<file path="config.mk">
export PLATFORM = asap7
export DESIGN_NAME = wavegen_dds
export DESIGN_NICKNAME = d
export VERILOG_FILES = /design/src/rtl/wavegen_pkg.sv /design/src/rtl/sine_quarter_lut.sv /design/src/rtl/wavegen_dds.sv
export SDC_FILE = /design/constraint.sdc
export NUM_CORES = 1
export LEC_CHECK = 0
export BUFFER_PORTS_ARGS = -buffer_cell BUFx2_ASAP7_75t_R
export CAP_MARGIN = 20
export CORE_MARGIN = 1.5
export CORE_UTILIZATION = 38
export CORNER = BC
export CTS_CLUSTER_DIAMETER = 30
export DETAILED_ROUTE_END_ITERATION = 12
export SYNTH_ARGS = -nofsm -noshare
export SYNTH_HDL_FRONTEND = slang
export SYNTH_SLANG_ARGS = --single-unit
</file>
<file path="constraint.sdc">
# times in ps, capacitances in fF
create_clock -name clk -period 560 [get_ports clk]
set_input_delay 56 -clock clk [delete_from_list [all_inputs] [get_ports clk]]
set_output_delay 56 -clock clk [all_outputs]
set_load 3 [all_outputs]
</file>
<file path="src/rtl/wavegen_pkg.sv">
// Shared encodings and reset constants for the DDS waveform generator.
package wavegen_pkg;

  // Shape select encodings; 3'b101..3'b111 produce a zero output.
  typedef enum logic [2:0] {
    FUNC_SAW    = 3'd0,
    FUNC_SQUARE = 3'd1,
    FUNC_TRI    = 3'd2,
    FUNC_TRAP   = 3'd3,
    FUNC_SINE   = 3'd4
  } func_e;

  // Reset values; ftw resets to zero and amplitude to all-ones (unity gain).
  localparam logic [2:0] RST_FUNC    = FUNC_SAW;
  localparam logic       RST_PENDING = 1'b0;

endpackage

</file>
<file path="src/rtl/sine_quarter_lut.sv">
// Quarter-wave sine table, filled at elaboration, read combinationally.
module sine_quarter_lut #(
  parameter int unsigned W      = 8,
  parameter int unsigned LUT_AW = 6
) (
  input  logic [LUT_AW-1:0] addr,
  output logic [W-2:0]      data
);

  localparam int unsigned Depth = 1 << LUT_AW;

  // round((2^(W-1)-1) * sin(pi/2 * (k+0.5)/Depth)); Taylor series keeps it tool-portable.
  function automatic logic [W-2:0] lut_entry(input int unsigned k);
    real x;
    real term;
    real sum;
    real scale;
    int  v;
    x    = 1.5707963267948966 * (real'(k) + 0.5) / real'(Depth);
    term = x;
    sum  = x;
    for (int n = 1; n <= 9; n++) begin
      term = -term * x * x / real'((2 * n) * (2 * n + 1));
      sum  = sum + term;
    end
    scale = real'((1 << (W - 1)) - 1);
    v     = $rtoi(scale * sum + 0.5);
    return (W - 1)'(v);
  endfunction

  logic [W-2:0] rom [Depth];

  for (genvar k = 0; k < Depth; k++) begin : g_rom
    localparam logic [W-2:0] Val = lut_entry(k);
    assign rom[k] = Val;
  end

  assign data = rom[addr];

endmodule

</file>
<file path="src/rtl/wavegen_dds.sv">
// DDS waveform generator: phase accumulator, wrap-synchronised config, 2-stage shape/scale pipe.
module wavegen_dds
  import wavegen_pkg::*;
#(
  parameter int unsigned W      = 8,
  parameter int unsigned ACC_W  = 16,
  parameter int unsigned LUT_AW = 6
) (
  input  logic             clk,
  input  logic             reset,
  input  logic             en,
  input  logic             cfg_valid,
  output logic             cfg_ready,
  input  logic [2:0]       cfg_func,
  input  logic [ACC_W-1:0] cfg_ftw,
  input  logic [W-1:0]     cfg_amp,
  output logic [W-1:0]     out,
  output logic             out_valid,
  output logic             wrap
);

  logic [ACC_W-1:0] acc_q;
  logic             wrap_q;
  logic [2:0]       func_act_q, func_sh_q;
  logic [ACC_W-1:0] ftw_act_q, ftw_sh_q;
  logic [W-1:0]     amp_act_q, amp_sh_q;
  logic             pending_q;

  logic [W-1:0]     raw_q, amp_s1_q, out_q;
  logic             v1_q, out_valid_q;

  logic [ACC_W:0]   acc_sum;
  logic             carry, apply, accept;

  assign acc_sum = {1'b0, acc_q} + {1'b0, ftw_act_q};
  assign carry   = en & acc_sum[ACC_W];
  // A frozen accumulator never wraps, so pending config lands on the next edge instead.
  assign apply   = pending_q & (carry | ~en);
  assign accept  = cfg_valid & ~pending_q;

  // Phase accumulator and registered carry pulse.
  always_ff @(posedge clk) begin
    if (reset) begin
      acc_q  <= '0;
      wrap_q <= 1'b0;
    end else begin
      if (en) acc_q <= acc_sum[ACC_W-1:0];
      wrap_q <= carry;
    end
  end

  // Config handshake: shadow on accept, promote to active on wrap (or idle edge).
  always_ff @(posedge clk) begin
    if (reset) begin
      func_act_q <= RST_FUNC;
      ftw_act_q  <= '0;
      amp_act_q  <= '1;
      func_sh_q  <= RST_FUNC;
      ftw_sh_q   <= '0;
      amp_sh_q   <= '1;
      pending_q  <= RST_PENDING;
    end else if (apply) begin
      func_act_q <= func_sh_q;
      ftw_act_q  <= ftw_sh_q;
      amp_act_q  <= amp_sh_q;
      pending_q  <= 1'b0;
    end else if (accept) begin
      func_sh_q <= cfg_func;
      ftw_sh_q  <= cfg_ftw;
      amp_sh_q  <= cfg_amp;
      pending_q <= 1'b1;
    end
  end

  logic [W-1:0]      phase, ph_x2, ph_x4, raw_d;
  logic [1:0]        quad;
  logic [LUT_AW-1:0] lut_addr;
  logic [W-2:0]      lut_data;

  assign phase    = acc_q[ACC_W-1 -: W];
  assign quad     = phase[W-1 -: 2];
  assign ph_x2    = phase << 1;
  assign ph_x4    = phase << 2;
  // Odd quadrants walk the quarter table backwards.
  assign lut_addr = quad[0] ? ~phase[W-3 -: LUT_AW] : phase[W-3 -: LUT_AW];

  sine_quarter_lut #(
    .W      (W),
    .LUT_AW (LUT_AW)
  ) u_lut (
    .addr (lut_addr),
    .data (lut_data)
  );

  // Shape decode from the active function and current phase; M - x is written as ~x.
  always_comb begin
    raw_d = '0;
    case (func_act_q)
      FUNC_SAW:    raw_d = phase;
      FUNC_SQUARE: raw_d = phase[W-1] ? '0 : '1;
      FUNC_TRI:    raw_d = phase[W-1] ? ~ph_x2 : ph_x2;
      FUNC_TRAP: begin
        case (quad)
          2'b00:   raw_d = ph_x4;
          2'b11:   raw_d = ~ph_x4;
          default: raw_d = '1;
        endcase
      end
      // Upper half: 2^(W-1)+LUT; lower half: 2^(W-1)-1-LUT.
      FUNC_SINE:   raw_d = quad[1] ? {1'b0, ~lut_data} : {1'b1, lut_data};
      default:     raw_d = '0;
    endcase
  end

  logic [2*W-1:0] prod;
  assign prod = {{W{1'b0}}, raw_q} * ({{W{1'b0}}, amp_s1_q} + {{(2*W-1){1'b0}}, 1'b1});

  // Pipeline: stage 1 holds raw shape with its amplitude, stage 2 holds the scaled sample.
  always_ff @(posedge clk) begin
    if (reset) begin
      raw_q       <= '0;
      amp_s1_q    <= '1;
      v1_q        <= 1'b0;
      out_q       <= '0;
      out_valid_q <= 1'b0;
    end else begin
      raw_q       <= raw_d;
      amp_s1_q    <= amp_act_q;
      v1_q        <= en;
      out_q       <= prod[2*W-1:W];
      out_valid_q <= v1_q;
    end
  end

  assign cfg_ready = ~pending_q;
  assign out       = out_q;
  assign out_valid = out_valid_q;
  assign wrap      = wrap_q;

endmodule

</file>
==> flow_metrics.tcl, run 1 <==
set metrics [dict create \
    area_delta_synth_final_pct 4.81 \
    critPathSlowestCell "FAx1" \
    yosysTopAreaCell "DFFHQNx1" \
    setup_viol 0 \
    synth_seq_area_share_pct 23.6 \
    wl_um 2130 \
    cts_tree "done" \
    min_delay_path_depth 2 \
    synth_xor_area_share_pct 9.03 \
    tns_ps 0 \
    crit_buf_inv 2 \
    start_kind "register" \
    hold_violations 0 \
    power_w 0.000670 \
    port_buffers 41 \
    final_common_cell "INVx1" \
    dp_hpwl_um 1560 \
    ant_nets 0 \
    crit_family "adder cells" \
    cts.sinks 98 \
    die_w_um 20.8 \
    die_h_um 20.8 \
    fin_crit_ps 532 \
    ir_worst_vdd_v 0.00189 \
    synth_comb_area_leader "compound AO/OA/AOI/OAI gates" \
    path_cells "OR5x1 -> OR2x4 -> NAND2x1 -> NAND2x1 -> OR2x2 -> FAx1 -> FAx1 -> INVx1 -> FAx1 -> INVx1 -> FAx1 -> OR2x2 -> AO31x2 -> AOI221x1 -> OAI21x1 -> AO221x2 -> AO21x1 -> AOI21x1" \
    outcome "finished clean" \
    ys_async_sr_fraction_pct 0 \
    cp_max_fo 7 \
    die_area_um2 434 \
    grt_max_degree 64 \
    tightest_slew_ps 161 \
    n_fill_cell 1574 \
    post-route-period-util_pct 95.0 \
    path_clk_slew_ps 26 \
    cp-end-kind "register" \
    htreeDepth 3 \
    drt-m2-wl_um 860 \
    num_vias 8234 \
    fmax_ghz 1.88 \
    post-cts-setup-buffer-count 0 \
    final_cell_mix "INVx1, DFFHQNx1, NAND2x1" \
    crit_arrival_ps 571 \
    yosys_warnings 1 \
    rr_endpoint "out[7]" \
    synthAdderAreaFrac_pct 8.13 \
    route.detailed.drc 0 \
    p_per_area_nw_per_um2 5290 \
    cts.path.max_buffers 2 \
    required_ps 599 \
    skew_ps 5.84 \
    wl_per_cell_um 1.87 \
    min-delay-start "cfg_func[2]" \
    routabilityCongestion 0.574 \
    drtIter0Drc 187 \
    synth-main-ff-cell "DFFHQNx1" \
    start_util_pct 38.7 \
    cts_root_buf "BUFx4" \
    worstReg2RegStart "amp_s1_q[3]" \
    synth-seq-cells 98 \
    synth-compound-area-share_pct 26.6 \
    synth_top_area_share_pct 23.6 \
    worst_path_most_repeated_cell "FAx1" \
    firstDrtPassIters 4 \
    numCtsBuffers 9 \
    ios 42 \
    dr_wl_m3_um 1110 \
    worstRegToRegCells 18 \
    synth_cell_types 44 \
    core_um2 313 \
    overflow 0 \
    grt_pass1_wl_um 3580 \
    antenna_cells 0 \
    min_path_type "in2reg" \
    drive_above_1_share_pct 37.4 \
    postCtsHoldBufs 0 \
    routed-wl-m4_um 112 \
    finalMaxSlewViolations 0 \
    critPathKind "reg2reg" \
    netlist_top_cells_area "DFFHQNx1, NAND2x1, XNOR2x2, FAx1, OA211x2" \
    r2r_setup_slack_ps 28 \
    synth_fp_nets 1069 \
    grt_pass1_vias 7559 \
    grtUsageTotal_pct 6.04 \
    syn_inst 1004 \
    whs_endpoint "func_sh_q[2]" \
    synth-simple-area-share_pct 24.0 \
    viasPerCell 7.21 \
    cap_violations 0 \
    nNetsFinal 1072 \
    syn_avg_cell_area_um2 0.120 \
    rsz0062_at_grt "false" \
    placementRows 65 \
    cts.repair.resized 0 \
    max_stage_delay_ps 56 \
    p_leak_nw 88.2 \
    relSlewSlack_pct 49.7 \
    syn_area_um2 121 \
    clkLatencyLatePin_ps 54 \
]
## flip-flops by register name, indices dropped and copies added, names as in the netlist
signal / count
out_valid: 1
amp_act_q: 8
ftw_act_q: 16
v1_q: 1
amp_sh_q: 8
pending_q: 1
amp_s1_q: 8
ftw_sh_q: 16
wrap: 1
raw_q: 8
func_sh_q: 3
acc_q: 16
out: 8
func_act_q: 3
## report_power, final
part           internal, W  total, W  switching [W]
combinational     0.000103  0.000196      0.0000924
clock            0.0000610  0.000167       0.000106
sequential        0.000285  0.000307      0.0000226
total             0.000449  0.000670       0.000221
## per-layer routing
| layer | global-route usage [%] | vias to the layer above | share of wire, % |
|---|---|---|---|
| M7 | 0 | - | 0 |
| M6 | 0 | 2 | 0 |
| M5 | 1.27 | 2 | 2.3 |
| M4 | 1.47 | 48 | 5.3 |
| M3 | 12.7 | 259 | 52 |
| M2 | 13.6 | 4598 | 40 |
| M1 | - | 3325 | - |
## synth_stat cells (22+ instances only)
cell type	instances
OR2x2	24
AND3x1	34
OA21x2	52
NOR2x1	71
MAJx2	22
INVx1	107
AO21x1	73
OR3x1	34
DFFHQNx1	98
XOR2x2	22
XNOR2x2	45
BUFx2	68
NAND2x1	90
AND2x2	47
FAx1	34
OA211x2	58
## worst max path at each step
stage / start / endpoint / slack (ps) / depth (start not counted)
after global placement: amp_s1_q[3] / out[7] / 22 / 18
final: amp_s1_q[3] / out[7] / 28 / 18
after CTS: amp_s1_q[3] / out[5] / 16 / 19
after floorplan: amp_s1_q[2] / out[5] / 15 / 20
after global routing: amp_s1_q[0] / out[7] / 0.3 / 20
after detailed placement: amp_s1_q[3] / out[5] / 14 / 19
## final cells by class
class                      count  area [um2]  share of cell area [%]
clock inverter                 6        1.25                   0.989
timing repair buffer          68        5.41                    4.27
multi-input combinational    723        81.9                    64.6
sequential                    98        28.6                    22.5
inverter                     107        4.68                    3.69
tap                          130        3.79                    2.99
clock buffer                  10        1.15                   0.909
## logic make-up after synthesis
group	after synthesis
simple gates	324
fa+ha+maj	56
flops	98
xor+xnor	68
buf+inv	183
compound gates	275
## per-stage QoR
step | hold WS (ps) | cells | worst slack (ps) | cell area (um2) | utilization, %
floorplan | 31.5 | 1004 | 14.9 | 121 | -
global placement | 32.1 | 1123 | 21.7 | 124 | 39.7
detailed placement | 32.2 | 1123 | 13.7 | 124 | 39.7
CTS | 19.5 | 1139 | 15.7 | 126 | 40.4
global route | 17.4 | 1142 | 0.269 | 127 | 40.5
finish | 20.9 | 1142 | 28.0 | 127 | 40.5
No activity file was read; power rests on OpenSTA's default activity.
==> inputs of run 2 (changes only) <==
ABC_AREA = 1   (was unset)
==> run 2 against run 1 <==
  * Die area fell by 8.9%
  * Largest power group is now combinational logic
  * Routed wire length fell by 17%
  * Combinational power up 87%
  * Register-to-register slack improved by 4 ps
  * Sequential power grew 5%
  * Critical path type unchanged
  * Critical path depth is 4 higher
  * Largest cell class unchanged
  * Global-route usage down 0.30 points
  * Via count decreased by 16%
==> flow_metrics.tcl, run 2 <==
set metrics [dict create \
    outcome "finished clean" \
    max_stage_delay_ps 56 \
    netlist_top_cells_count "INVx1, DFFHQNx1, OA21x2" \
    p_clk_share_pct 18.8 \
    top_usage_layer "M2" \
    worst_slack_ps 32.0 \
    crit_family "adder cells" \
    grt_pass1_wl_um 3040 \
    netlist_top_cells_area "DFFHQNx1, OA21x2, XOR2x2, INVx1, AOI21x1" \
    crit_buf_inv 4 \
    firstDrtPassIters 4 \
    min_path_type "in2reg" \
    area_delta_synth_final_pct 6.28 \
    grt_max_degree 45 \
    n_fill_cell 1474 \
    grt_pass1_vias 6718 \
    design_area_um2 115 \
    final_common_cell "INVx1" \
    path_cells "NOR2x2 -> NAND3x2 -> NOR2x2 -> NAND2x1 -> NAND2x1 -> NAND2x1 -> FAx1 -> FAx1 -> INVx1 -> FAx1 -> INVx1 -> FAx1 -> XOR2x2 -> AO21x1 -> INVx1 -> OAI21x1 -> AOI21x1 -> OAI21x1 -> MAJx2 -> NAND2x2 -> INVx2 -> NOR2x2" \
    critPathSlowestCell "DFFHQNx1" \
    wl_per_cell_um 1.65 \
    overflow 0 \
    viasPerCell 6.43 \
    ios 42 \
    use_m3_pct 12.0 \
    start_util_pct 38.5 \
    path_clk_slew_ps 26 \
    drive_above_1_share_pct 32.1 \
    reg.largest.list "acc_q x16, ftw_act_q x16, ftw_sh_q x16" \
    p_int_w 0.000522 \
    cts.repair.resized 0 \
    hold_violations 0 \
    synth_cell_types 36 \
    grtUsagem4_pct 1.77 \
    switching_share_pct 38.3 \
    yosys_warnings 1 \
    die_h_um 19.9 \
    yosysTopAreaCell "DFFHQNx1" \
    crit_arrival_ps 571 \
    postPlaceCellArea_um2 113 \
    route.detailed.drc 0 \
    port_buffers 41 \
    core_um2 282 \
    p_per_area_nw_per_um2 7340 \
    netSwitchingPower_w 0.000324 \
    routabilityCongestion 0.592 \
    synth_top_area_share_pct 26.4 \
    nNetsFinal 1009 \
    worst_path_most_repeated_cell "FAx1" \
    die_w_um 19.9 \
    clkLatencyLatePin_ps 53 \
    synth_seq_area_share_pct 26.4 \
    syn_avg_cell_area_um2 0.118 \
    grtUsagem2_pct 12.7 \
    drtIter0Drc 172 \
    fin_util_pct 40.9 \
    cp-end-kind "register" \
    cts.path.max_buffers 2 \
    ant_nets 0 \
    yosysMostFrequentCell "INVx1" \
    numCtsBuffers 9 \
    finalMaxSlewViolations 0 \
    syn_area_um2 108 \
    synth-main-ff-cell "DFFHQNx1" \
    cp_max_fo 7 \
    dp_slack_ps 27.2 \
    setup_viol 0 \
    synth-seq-cells 98 \
    grtUsageTotal_pct 5.74 \
    tightest_slew_ps 171 \
    syn_inst 919 \
    cts.sinks 98 \
    num_vias 6902 \
    post-cts-setup-buffer-count 0 \
    final_cell_mix "INVx1, DFFHQNx1, OA21x2" \
    critPathKind "reg2reg" \
    post-route-period-util_pct 94.3 \
    cap_violations 0 \
    power_frac_seq_pct 38.0 \
    dp_hpwl_um 1420 \
    htreeDepth 3 \
    ir_worst_vdd_v 0.00209 \
    cts_tree "done" \
    p_leak_nw 74.1 \
    cts_root_buf "BUFx4" \
    tns_ps 0 \
    start_kind "register" \
    relSlewSlack_pct 46.6 \
    required_ps 603 \
    placementRows 62 \
    synth_fp_nets 984 \
    die_area_um2 396 \
    ys_async_sr_fraction_pct 0 \
    wl_um 1770 \
    postCtsHoldBufs 0 \
    fin_crit_ps 528 \
    skew_ps 5.71 \
    fmax_ghz 1.89 \
    p_comb_share_pct 43.2 \
    antenna_cells 0 \
    rsz0062_at_grt "false" \
]
run 2: changes by cell type after synthesis, sizes merged, moves of 22 or more:
| cell | before | now |
|---|---|---|
| INV | 107 | 173 |
| OA211 | 58 | 9 |
| BUF | 76 | 31 |
| AOI21 | 18 | 60 |
| OA21 | 52 | 94 |
| XNOR2 | 46 | 8 |
| OAI21 | 12 | 47 |
| OR3 | 35 | 1 |
| XOR2 | 22 | 53 |
| NAND2 | 90 | 68 |
run 2: cell families after synthesis:
group | synth area share [%]
AO/OA/AOI/OAI | 30.1
AND/OR/NAND/NOR | 18.6
buffers and inverters | 9.12
flip-flops | 26.4
XOR/XNOR | 9.05
adder cells (fa/ha/maj) | 6.76
run 2: path summary, 6_finish.rpt:
kind	slack [ps]	from	depth (start not counted)	endpoint
worst min register to register	33	amp_act_q[2]	1	amp_s1_q[2]
worst min-delay path	16	cfg_ftw[12]	2	ftw_sh_q[12]
worst max register to register	32	amp_s1_q[0]	22	out[6]
worst max-delay path	32	amp_s1_q[0]	22	out[6]
run 2: layer usage:
layer  vias up  routed length (um)
M7           -                   0
M6           0                   0
M5           0                  41
M4          34                 115
M3         216                 879
M2        3733                 737
M1        2919                   -
run 2: power by group through the flow:
| stage | sequential (W) | clock [W] | combinational, W |
|---|---|---|---|
| after detailed placement | 0.000332 | 0 | 0.000368 |
| after global routing | 0.000323 | 0.000170 | 0.000385 |
| after floorplan | 0.000324 | 0 | 0.000341 |
| after global placement | 0.000332 | 0 | 0.000367 |
| final | 0.000321 | 0.000159 | 0.000366 |
| after CTS | 0.000322 | 0.000163 | 0.000368 |
run 2: layout make-up:
type / instances / area, um2 / share of cell area (%)
clock buffers: 10 / 1.04 / 0.898
clock inverters: 6 / 1.09 / 0.949
inverters: 173 / 7.61 / 6.60
multi-input cells: 617 / 70.0 / 60.7
flip-flops and latches: 98 / 28.6 / 24.8
well taps: 124 / 3.62 / 3.14
repair buffers: 45 / 3.34 / 2.90
run 2: through the flow:
stage          hold slack, ps  std cells  power, W
4_1_cts                  14.1       1073  0.000852
2_1_floorplan            32.8        919  0.000664
3_3_place_gp             34.0       1057  0.000699
5_1_grt                  10.6       1073  0.000878
3_5_place_dp             33.9       1057  0.000700
6_report                 15.6       1073  0.000846
run 2: worst register-to-register path, stage delays in order (launching register included):
cell      delay, ps
DFFHQNx1         56
NOR2x2           23
NAND3x2          24
NOR2x2           17
NAND2x1          17
NAND2x1          21
NAND2x1          19
FAx1             50
FAx1             38
INVx1            14
FAx1             30
INVx1            15
FAx1             49
XOR2x2           34
AO21x1           17
INVx1             8
OAI21x1          13
AOI21x1          15
OAI21x1          12
MAJx2            25
NAND2x2          11
INVx2             8
NOR2x2            7
